<file path="config.mk">
export PLATFORM = ihp-sg13g2
export DESIGN_NAME = pipe_skid_reg
export DESIGN_NICKNAME = d
export VERILOG_FILES = /design/src/rtl/pipe_skid_reg.sv
export SDC_FILE = /design/constraint.sdc
export NUM_CORES = 1
export LEC_CHECK = 0
export ABC_AREA = 1
export BUFFER_PORTS_ARGS = -buffer_cell sg13g2_buf_2
export CORE_MARGIN = 20
export CORE_UTILIZATION = 50
export CTS_CLUSTER_SIZE = 5
export DETAILED_ROUTE_END_ITERATION = 10
export GPL_TIMING_DRIVEN = 0
export HOLD_SLACK_MARGIN = 0.02
export PLACE_DENSITY = 0.74
export SYNTH_ARGS = -nofsm -noshare
export SYNTH_HDL_FRONTEND = slang
export SYNTH_SLANG_ARGS = --single-unit
</file>
<file path="constraint.sdc">
create_clock -name clk -period 1.4 [get_ports clk]
set_input_delay 0.14 -clock clk [delete_from_list [all_inputs] [get_ports clk]]
set_output_delay 0.14 -clock clk [all_outputs]
set_load 0.05 [all_outputs]
</file>
<file path="src/rtl/pipe_skid_reg.sv">
// Elastic pipeline-stage register with a two-entry skid buffer.
// Registered in_ready, synchronous flush and occupancy count.
module pipe_skid_reg #(
   parameter int                 WIDTH          = 32,
   parameter logic [WIDTH-1:0]   RESET_VAL      = '0,
   parameter bit                 CLEAR_ON_EMPTY = 1'b1
) (
   input  logic             clk,
   input  logic             rst,
   input  logic             flush,
   input  logic             in_valid,
   output logic             in_ready,
   input  logic [WIDTH-1:0] in_data,
   output logic             out_valid,
   input  logic             out_ready,
   output logic [WIDTH-1:0] out_data,
   output logic [1:0]       occupancy
);

   typedef enum logic [1:0] {
      EMPTY = 2'd0,
      ONE   = 2'd1,
      TWO   = 2'd2
   } state_t;

   state_t           state;
   state_t           state_n;
   logic [WIDTH-1:0] main_data;
   logic [WIDTH-1:0] main_n;
   logic [WIDTH-1:0] skid_data;
   logic [WIDTH-1:0] skid_n;
   logic             main_valid;
   logic             ready_q;
   logic             in_fire;
   logic             out_fire;

   assign in_fire   = in_valid & ready_q;
   assign out_fire  = main_valid & out_ready;

   assign in_ready  = ready_q;
   assign out_valid = main_valid;
   assign out_data  = main_data;
   assign occupancy = state;

   // Next state and entry updates; state encoding equals occupancy.
   always_comb begin
      state_n = state;
      main_n  = main_data;
      skid_n  = skid_data;
      if (flush) begin
         state_n = EMPTY;
         main_n  = RESET_VAL;
         skid_n  = RESET_VAL;
      end else begin
         unique case (state)
            EMPTY: begin
               if (in_fire) begin
                  state_n = ONE;
                  main_n  = in_data;
               end
            end
            ONE: begin
               if (in_fire && out_fire) begin
                  main_n = in_data;
               end else if (in_fire) begin
                  state_n = TWO;
                  skid_n  = in_data;
               end else if (out_fire) begin
                  state_n = EMPTY;
                  if (CLEAR_ON_EMPTY)
                     main_n = RESET_VAL;
               end
            end
            TWO: begin
               if (out_fire) begin
                  state_n = ONE;
                  main_n  = skid_data;
                  skid_n  = RESET_VAL;
               end
            end
            default: begin
               state_n = EMPTY;
               main_n  = RESET_VAL;
               skid_n  = RESET_VAL;
            end
         endcase
      end
   end

   // State and entries; valid/ready kept as their own flops so the
   // handshake outputs come straight from registers.
   always_ff @(posedge clk) begin
      if (!rst) begin
         state      <= EMPTY;
         main_data  <= RESET_VAL;
         skid_data  <= RESET_VAL;
         main_valid <= 1'b0;
         ready_q    <= 1'b1;
      end else begin
         state      <= state_n;
         main_data  <= main_n;
         skid_data  <= skid_n;
         main_valid <= (state_n != EMPTY);
         ready_q    <= (state_n != TWO);
      end
   end

endmodule

</file>
* Yosys cells after proc, flatten, opt, wreduce, memory -nomap -nowiden
Cells that the tools add are included.
** Cells by class
- Equal/unequal tests :: 9
- Multiplexer cells :: 15
- Bitwise logic cells :: 4
- Reductions and logical operators :: 6
** Operators with widths (number)
- 32-bit 2-to-1 mux :: 6
- 32-bit one-hot mux with 3 select lines :: 2
- 2-bit 2-to-1 mux :: 6
- 2-bit inequality test (second input constant) :: 5
- 4-bit AND reduction :: 2
- 3-bit inequality test (second input constant) :: 2
- 2-bit one-hot mux with 3 select lines :: 1
- 1-bit bitwise AND :: 2
- 2-bit by 1-bit equality test with 1-bit output (second input constant) :: 1
- 2-bit equality test (second input constant) :: 1
- 2-bit logical NOT :: 1
- 1-bit inverter :: 2
- 2-bit nonzero test :: 1
- 2-bit OR reduction :: 1
- 1-bit logical AND :: 1
** Word-level totals
- Bits in registers :: 68
- Bits of input ports :: 37
- Word-level logic and storage cells :: 39

* Logic depth before layout (Yosys ltp)
Gate-level depths: netlist of the first run.
- Word-level depth :: 7
- Depth in mapped cells :: 9
- Gate-level depth less buffers :: 7

* Worst setup path before layout of the first run
OpenSTA, ideal clock, no wires.
- Path kind :: flip-flop to flip-flop
- Start :: reg state[0] (netlist: occupancy[0])
- End :: reg main_data[0] (netlist: out_data[0])
- Setup time :: 118 ps
- Arrival time :: 993 ps
- Data required time :: 1282 ps
- Slack :: 289 ps
- Stages on the path, launching flop included :: 9
- Cells stage by stage :: dfrbpq_1 > nand2_1 > nand3_1 > buf_8 > nand2_2 > buf_8 > nand2_2 > nand2_2 > nor2_2
** Between the ends
- Word-level cells in the longest chain between the ends :: 3
** Ends and longest elaborated chain
- from (decl) :: RTL line 26 : state_t state;
- from (signal assigned) :: RTL line 100 : state <= state_n;
- 2-bit by 1-bit equality test with 1-bit output (tied with other cells) :: RTL line 55 : unique case (state)
- 3-bit inequality test (no line) / 2-bit inequality test (equally long branches)
- 4-bit AND reduction (no line)
- to (signal assigned) :: RTL line 101 : main_data <= main_n;
- to (decl) :: RTL line 28 : logic [WIDTH-1:0] main_data;
Several ways; a longest one is shown, not always the timed one.
A chain may end at the register's enable or synchronous reset.

* Worst setup path in the final report of the first run
- Start :: reg state[1] (netlist: occupancy[1])
- End :: reg skid_data[3]
** Between the ends
- Word-level cells in the longest chain between the ends :: 3
** Ends and longest elaborated chain
- 2-bit by 1-bit equality test with 1-bit output (tied with other cells) :: RTL line 55
- 2-bit inequality test (no line) / 1-bit inverter (equally long branches)
- 4-bit AND reduction (no line)
- to (signal assigned) :: RTL line 102 : skid_data <= skid_n;
- to (decl) :: RTL line 30 : logic [WIDTH-1:0] skid_data;
Several ways; a longest one is shown, not always the timed one.

==> results of run 1 <==
## final timing paths
check / start / slack (ps) / end
min reg2reg: skid_data[12] / 300 / skid_data[12]
min: in_data[6] / 70 / skid_data[6]
max reg2reg: occupancy[1] / 130 / skid_data[3]
max: occupancy[1] / 130 / skid_data[3]
## sequential cells by signal, summed over array words and instances (netlist names)
signal / count
out_data: 32
skid_data: 32
occupancy: 2
in_ready: 1
out_valid: 1
## synth_stat cells, types with 2 or more instances
cell type | instances | area [sq um]
nor2_2 | 32 | 348
buf_1 | 10 | 72.6
buf_8 | 7 | 165
a21oi_1 | 33 | 299
nor2b_1 | 34 | 308
nor2_1 | 68 | 494
nand2_2 | 66 | 719
dfrbpq_1 | 68 | 3330
nand3_1 | 67 | 608
buf_4 | 2 | 29.0
buf_2 | 22 | 200
inv_1 | 33 | 180
nand2_1 | 105 | 762
## layout make-up
type                       count  share of cell area
timing repair buffer         111              0.0999
clock buffer                  17              0.0414
inverter                      36              0.0228
clock inverter                12             0.00689
buffer                        41              0.0492
multi-input combinational    407               0.376
tie                           68              0.0521
sequential                    68               0.352
## cell families (layout without fill, tap and decap cells)
logic type,count (synthesis),count (layout)
other cells,1,68
buf+inv,77,217
compound gates,33,33
simple gates,374,374
flops,68,68
## timing repair
item / in CTS / in global routing
pin swaps: 0 / 1
resized for setup: 3 / 4
setup buffers: 0 / 2
setup endpoints to repair: 24 / 49
## metal layers
metal   vias to the layer above  routed length (um)
Metal5                        -                  48
Metal4                        6                 709
Metal3                      121                6920
Metal2                     1760                7840
Metal1                     2099                   -
## power by group through the flow
stage / logic, mW / clock network (mW) / registers (mW)
floorplan: 0.365 / 0 / 2.82
global placement: 0.605 / 0 / 2.74
detailed placement: 0.640 / 0 / 2.74
CTS: 0.644 / 1.49 / 2.71
global route: 0.706 / 1.56 / 2.71
finish: 0.646 / 1.46 / 2.71
## critical path: stages (launching register included)
cell      delay, ps
dfrbpq_2        220
inv_8            30
buf_2           130
nand2_1          70
buf_2           130
nand2_2         110
buf_8           100
buf_1           170
nand2_1         110
a21oi_1          80
## per-stage QoR
stage / TNS, ps / utilization
5_1_grt: 0 / 0.658
3_3_place_gp: 0 / 0.606
4_1_cts: 0 / 0.657
2_1_floorplan: 0 / -
3_5_place_dp: -1110 / 0.624
6_report: 0 / 0.658
==> flow_metrics.tcl, run 1 <==
set metrics [dict create \
    first_pass_iters 4 \
    ys_ff_latch 68 \
    max_freq_mhz 785 \
    status "complete, but fails checks" \
    syn-instance-count 553 \
    yosysUniqueCellTypes 19 \
    worstHoldPathType "in -> reg" \
    p_clk_frac 0.303 \
    hpwl_um 12100 \
    first_iter_violations 241 \
    period_minus_slack_ps 1270 \
    muxShareOfSynthArea 0 \
    register_area_sq_mm 0.00333 \
    tightest_slew_ps 283 \
    core_sq_mm 0.0144 \
    clk_latency_ps 340 \
    fin_crit_sh 0.910 \
    clkSinkCount 68 \
    slew_headroom 0.887 \
    required_ps 1610 \
    dpl_worst_slack_ps -71.6 \
    arrival_ps 1480 \
    violations "max-fanout violations" \
    end_kind "flip-flop" \
    netSwitchingFraction 0.207 \
    ctsHoldBuffers 0 \
    die_area_sq_mm 0.0266 \
    hold_viol 0 \
    grt.busiest_layer "Metal2" \
    cts_buffers 17 \
    ys_seq_area_frac 0.439 \
    cts_tree "done" \
    first_global_vias 4039 \
    insertedDiodeCount 0 \
    whs_ps 65.1 \
    synth_simple_gate_area_frac 0.430 \
    drc 0 \
    synth_warnings 1 \
    powerDensity_mw_per_mm2 508 \
    vias 3986 \
    leakage_nw 352 \
    drv_fanout 1 \
    area.growth.synth_to_final_pct 25.0 \
    root_buffer "buf_4" \
    synth-compound-area-share 0.0395 \
    path_class "reg -> reg" \
    setup_ws_ps 126 \
    synth_ff_type "dfrbpq_1" \
    ir_worst_vdd_mv 11.3 \
    post_dp_cell_area_sq_mm 0.00899 \
    dp.cells 729 \
    final_cell_mix "nand2_1 (105), buf_2 (100), nor2_1 (68), tiehi (68)" \
    io_buffers 72 \
    dieHeight_um 163 \
    taps 0 \
    drv_slew 0 \
    max-cap-violations 0 \
    grt_antenna_before_repair 0 \
    fin_nets 787 \
    finalPower_mw 4.81 \
    grt_max_degree 17 \
    syn_area_sq_mm 0.00758 \
    grt_use_metal4 0.00362 \
    fin_worst_skew_ps 8.44 \
    die_w_um 163 \
    vias_per_cell 5.24 \
    internal_power_mw 3.82 \
    synth.avg_cell_area_sq_um 13.7 \
    metal2_usage 0.199 \
    rsz0062_at_grt "no" \
    ios 73 \
    gr-usage-metal3 0.130 \
    finalSetupViolCount 0 \
    global_route.overflow_total 0 \
    grtUsageTotal 0.0810 \
    synth_comb_area_leader "simple AND/OR/NAND/NOR gates" \
    crit_path_max_fanout 8 \
    avgRoutedWirePerCell_um 20.4 \
    gp_congestion 0.498 \
    cp-start-kind "flip-flop" \
    clockBufferDepth 2 \
    multi_input_area_sq_mm 0.00356 \
    clkTransAtPathRegs_ps 30 \
    grt_pass1_wl_um 24400 \
    cts-htree-levels 4 \
    drive_gt1_frac 0.301 \
    final_common_cell "nand2_1" \
    power_switching_mw 0.996 \
    layoutNonFillerInstCount 760 \
    rows 31 \
    r2r_cells 9 \
    final_cell_area_sq_mm 0.00948 \
    ant_nets 0 \
    synth_xor_area_frac 0 \
    pwr-share-comb 0.134 \
    nFillCells 790 \
    p_seq_frac 0.563 \
    hold_depth 4 \
    wl_um 15500 \
    start_util 0.527 \
]
Power figures use the tool's default switching activity.
==> run 2: changes to the inputs <==
Settings changed: ABC_AREA 1 to default, CORE_MARGIN 20 to default, PLACE_DENSITY 0.74 to 0.75.
==> run 2 against run 1 <==
The run still ends with max-fanout violations unresolved; clock-buffer cell count unchanged; routed wire length is 1.1% lower; final area shrank 4.4%; utilization up 6.8 points; fmax decreased by 2.8%; worst setup slack worse by 37 ps; flip-flop and latch count unchanged; via count is 9.9% lower; clock power is essentially flat; largest power group unchanged; clock skew decreased by 5.7 ps; hold slack gained 28 ps; non-clock buffer count is 38 higher.
==> flow_metrics.tcl, run 2 <==
set metrics [dict create \
    first_pass_iters 4 \
    ios 73 \
    ys_ff_latch 68 \
    cp_slowest_stage_delay_ps 220 \
    required_ps 1590 \
    wl_um 15400 \
    min-delay-start "out_ready" \
    worstHoldPathType "in -> reg" \
    max_freq_mhz 763 \
    area.growth.synth_to_final_pct 38.4 \
    leakage_nw 275 \
    r2r_cells 7 \
    status "complete, but fails checks" \
    start_util 0.525 \
    rows 29 \
    setup_ws_ps 88.8 \
    die_w_um 149 \
    finalSetupViolCount 0 \
    synth_top_area_share 0.509 \
    synth_ff_type "dfrbpq_1" \
    r2r_setup_slack_ps 90 \
    crit_chain "buf_4, buf_2, buf_2, buf_4, mux2_1, a22oi_1, a221oi_1" \
    yosysMostFrequentCell "dfrbpq_1" \
    wl_metal3_um 6790 \
    taps 0 \
    slew_headroom 0.915 \
    top_layer "Metal4" \
    dieHeight_um 149 \
    period_minus_slack_ps 1310 \
    syn_area_sq_mm 0.00654 \
    hpwl_um 11600 \
    grt_pass1_wl_um 24800 \
    grtUsageTotal 0.0978 \
    vias 3590 \
    avgRoutedWirePerCell_um 25.2 \
    fin_worst_skew_ps 2.72 \
    arrival_ps 1500 \
    max-cap-violations 0 \
    crit_path_max_fanout 8 \
    r2r_start "occupancy[1]" \
    ys_top_cells_by_area "dfrbpq_1 (51%), mux2_1 (8.9%), a221oi_1 (7.3%)" \
    first_global_vias 3846 \
    synth.avg_cell_area_sq_um 17.8 \
    vias_per_cell 5.89 \
    core_sq_mm 0.0125 \
    cp-start-kind "flip-flop" \
    yosysUniqueCellTypes 26 \
    first_iter_violations 271 \
    drv_fanout 1 \
    grt_max_degree 17 \
    routed-wl-metal4_um 521 \
    insertedDiodeCount 0 \
    end_kind "flip-flop" \
    fin_crit_sh 0.937 \
    powerDensity_mw_per_mm2 517 \
    global_route.overflow_total 0 \
    clkSinkCount 68 \
    hold_viol 0 \
    violations "max-fanout violations" \
    fin_nets 637 \
    path_class "reg -> reg" \
    ys_seq_area_frac 0.509 \
    hold_depth 3 \
    cts_buffers 17 \
    whs_ps 93.5 \
    timing.rr.end "out_data[30]" \
    fin_util 0.726 \
    gp_congestion 0.492 \
    root_buffer "buf_4" \
    io_buffers 72 \
    tightest_slew_ps 212 \
    die_area_sq_mm 0.0223 \
    final_common_cell "buf_2" \
    ant_nets 0 \
    fin_tns_setup_ps 0 \
    cts_tree "done" \
    drc 0 \
    synth_area_leader_cell "dfrbpq_1" \
    cp_slowest_cell "dfrbpq_1" \
    finalPower_mw 4.68 \
    clk_latency_ps 330 \
    ir_worst_vdd_mv 7.51 \
    final_cell_mix "buf_2 (100), tiehi (68), dfrbpq_1 (67)" \
    wirelength_metal2_um 8040 \
    clockBufferDepth 2 \
    cts-htree-levels 4 \
    drv_slew 0 \
    clkTransAtPathRegs_ps 30 \
    drive_gt1_frac 0.221 \
    hold_end "in_ready" \
    dpl_worst_slack_ps -178 \
    synth_warnings 1 \
    syn-instance-count 367 \
    grt_antenna_before_repair 0 \
    synth_common_cells "dfrbpq_1 (68), a22oi_1 (34), o21ai_1 (34)" \
]
run 2: cell types whose count changed in the layout (fill, tap and decap cells not counted), sizes merged, moves of 31 or more:
cell	change
nor2b	-34
inv	-34
dlygate4sd3	+32
nor2	-93
a221oi	+33
a21oi	-31
nand3	-34
a22oi	+34
mux2	+32
nand2	-136
nor3	+34
o21ai	+34
run 2: through the flow:
stage	cells	area, sq um
after floorplan	434	7030
after global placement	506	7680
after detailed placement	545	7970
after CTS	609	8990
after global routing	610	9060
final	610	9060
run 2: layout make-up:
cell class	instances	area [sq um]
plain buffers	43	412
clock buffers	17	392
clock inverters	12	65.3
fillers	582	3410
inverters	2	10.9
multi-input cells	253	2790
flip-flops and latches	68	3330
tie cells	68	494
repair buffers	147	1550
run 2: cells by family (layout without fill, tap and decap cells):
kind of cell           Yosys count  after routing  share of synthesized area
and+or+nand+nor                117            117                      0.156
other                            1             68                    0.00111
muxes                           32             32                     0.0888
DFF                             68             68                      0.509
AOI/OAI and AO/OA              104            104                      0.181
buffers and inverters           45            221                     0.0632
run 2: repair_timing:
| action | in CTS | in global routing |
|---|---|---|
| setup buffers | 3 | 1 |
| setup endpoints to repair | 53 | 53 |
| gates resized for setup | 5 | 24 |
| pin swaps | 2 | 2 |
| hold endpoints to repair | 32 | 0 |
| hold buffers | 32 | 0 |
run 2: worst max path at each step:
stage,slack [ps],depth (start not counted),from,to
after CTS,4,8,occupancy[0],skid_data[10]
after detailed placement,-180,7,occupancy[1],out_data[25]
after global routing,-3,7,occupancy[1],skid_data[27]
final,90,7,occupancy[1],out_data[30]
after global placement,200,5,occupancy[1],out_data[25]
after floorplan,180,5,occupancy[1],out_data[0]
run 2: worst max-delay path: cells and delay by family (launching register included):
family                 cells  cell delay, ps
buffers and inverters      4             540
flip-flops                 1             220
AO/OA/AOI/OAI              2             250
multiplexers               1             170
run 2: routing by layer:
| metal | global-route usage | up-vias |
|---|---|---|
| Metal2 | 0.248 | 1665 |
| Metal4 | 0.00433 | 0 |
| Metal3 | 0.151 | 81 |
| Metal5 | 0 | - |
| Metal1 | - | 1844 |
run 2: power by group:
part	internal [mW]	switching (mW)
Clock	0.885	0.567
Combinational	0.213	0.300
Sequential	2.69	0.0189
==> run 3: changes to the inputs <==
Settings changed: CORE_UTILIZATION 50 to 57, PLACE_DENSITY 0.75 to 0.84.
==> run 3 against run 2 <==
Final area increased by 0.18%; non-clock buffer count rose by 1; hold slack improved by 10 ps; routed wire length rose by 7.0%; the run still ends with max-fanout violations unresolved; fmax is 2.8% lower; cell count rose by 0.16%; critical endpoint is now skid_data[22]; first-iteration DRC count increased by 17%; clock power hardly changed; critical path depth unchanged.
==> flow_metrics.tcl, run 3 (synthesis gave the netlist of run 2 again) <==
set metrics [dict create \
    status "complete, but fails checks" \
    violations "max-fanout violations" \
    max-cap-violations 0 \
    powerDensity_mw_per_mm2 519 \
    finalSetupViolCount 0 \
    rows 27 \
    slew_headroom 0.901 \
    period_minus_slack_ps 1350 \
    fin_nets 638 \
    whs_ps 104 \
    cts_buffers 17 \
    gp_congestion 0.477 \
    final_cell_area_sq_mm 0.00907 \
    cts_tree "done" \
    arrival_ps 1550 \
    taps 0 \
    die_w_um 142 \
    dp.cells 545 \
    area.growth.synth_to_final_pct 38.7 \
    wirelength_metal2_um 8520 \
    grt_max_degree 17 \
    cp_slowest_stage_delay_ps 270 \
    cp_slowest_cell "nor4_2" \
    layoutNonFillerInstCount 611 \
    cp-start-kind "flip-flop" \
    routed-wl-metal4_um 1000 \
    crit_chain "buf_4, buf_2, nor4_2, buf_1, buf_2, nand3_1, o21ai_1" \
    clk_latency_ps 330 \
    required_ps 1600 \
    power_switching_mw 0.915 \
    fin_crit_sh 0.964 \
    netSwitchingFraction 0.194 \
    drive_gt1_frac 0.227 \
    drc 0 \
    ir_worst_vdd_mv 19.7 \
    final_cell_mix "buf_2 (103), tiehi (68), dfrbpq_1 (67)" \
    final_common_cell "buf_2" \
    setup_ws_ps 50.8 \
    crit_path_max_fanout 8 \
    path_class "reg -> reg" \
    drv_fanout 1 \
    first_pass_iters 5 \
    p_seq_frac 0.576 \
    avgRoutedWirePerCell_um 26.9 \
    pwr-share-comb 0.111 \
    worstHoldPathType "in -> reg" \
    die_area_sq_mm 0.0202 \
    ant_nets 0 \
    post_dp_cell_area_sq_mm 0.00797 \
    clkSinkCount 68 \
    insertedDiodeCount 0 \
    vias_per_cell 6.24 \
    global_route.overflow_total 0 \
    wl_metal3_um 6890 \
    ios 73 \
    first_global_vias 3845 \
    start_util 0.602 \
    grt_pass1_wl_um 25500 \
    first_iter_violations 317 \
    grt_antenna_before_repair 0 \
    hpwl_um 11600 \
    cts-htree-levels 4 \
    hold_viol 0 \
    top_layer "Metal4" \
    core_sq_mm 0.0109 \
    dieHeight_um 142 \
    end_kind "flip-flop" \
    p_clk_frac 0.313 \
    dpl_worst_slack_ps -165 \
    cp_common_cell "buf_2" \
    vias 3815 \
    max_freq_mhz 741 \
    root_buffer "buf_4" \
    io_buffers 72 \
    wl_um 16400 \
    leakage_nw 184 \
    clkTransAtPathRegs_ps 30 \
    fin_worst_skew_ps 3.70 \
    grtUsageTotal 0.112 \
    clockBufferDepth 2 \
    internal_power_mw 3.79 \
    finalPower_mw 4.71 \
    drv_slew 0 \
    tightest_slew_ps 248 \
]
[run 3: cell count changes in the layout (fill, tap and decap cells not counted), sizes merged]
cell	delta
buf	+1
[run 3: layer usage]
| layer | global-route usage | vias to the layer above |
|---|---|---|
| Metal1 | - | 1860 |
| Metal2 | 0.299 | 1773 |
| Metal3 | 0.163 | 182 |
| Metal4 | 0.00162 | 0 |
| Metal5 | 0 | - |
[run 3: area by class of cell]
class / instances / area [sq um]
Sequential cell: 68 / 3330
Multi-Input combinational cell: 253 / 2810
Fill cell: 408 / 1800
Timing Repair Buffer: 148 / 1560
Tie cell: 68 / 494
Buffer: 43 / 414
Clock buffer: 17 / 392
Clock inverter: 12 / 65.3
Inverter: 2 / 10.9
[run 3: power by group through the flow]
stage | clock, mW | combinational, mW | sequential (mW)
3_5_place_dp | 0 | 0.439 | 2.74
2_1_floorplan | 0 | 0.201 | 2.81
3_3_place_gp | 0 | 0.410 | 2.74
4_1_cts | 1.48 | 0.501 | 2.71
6_report | 1.47 | 0.523 | 2.71
5_1_grt | 1.57 | 0.558 | 2.72
[run 3: path summary, 6_finish.rpt]
| check | startpoint | to | slack (ps) | cells after the start |
|---|---|---|---|---|
| hold reg to reg | skid_data[15] | skid_data[15] | 300 | 2 |
| hold / removal | out_ready | in_ready | 100 | 3 |
| setup / recovery | occupancy[1] | skid_data[22] | 50 | 7 |
| setup reg to reg | occupancy[1] | skid_data[22] | 50 | 7 |
[run 3: metrics by stage]
stage / utilization / setup TNS, ps
2_1_floorplan: - / 0
3_3_place_gp: 0.706 / 0
3_5_place_dp: 0.732 / -3470
4_1_cts: 0.826 / 0
5_1_grt: 0.834 / -17.6
6_report: 0.834 / 0
[run 3: critical path: cells and delay by family, from the launching register on]
kind	cells	cell delay, ps
DFF	1	210
and+or+nand+nor	2	390
AOI/OAI and AO/OA	1	70
buffers and inverters	4	560
[run 3: timing repair]
item	4_1_cts	5_1_grt
cloned	0	0
hold buffers	32	0
gates resized for setup	6	26
endpoints found under the setup margin	52	52
setup buffers	2	3
pin swaps	2	2
endpoints found under the hold margin	32	0
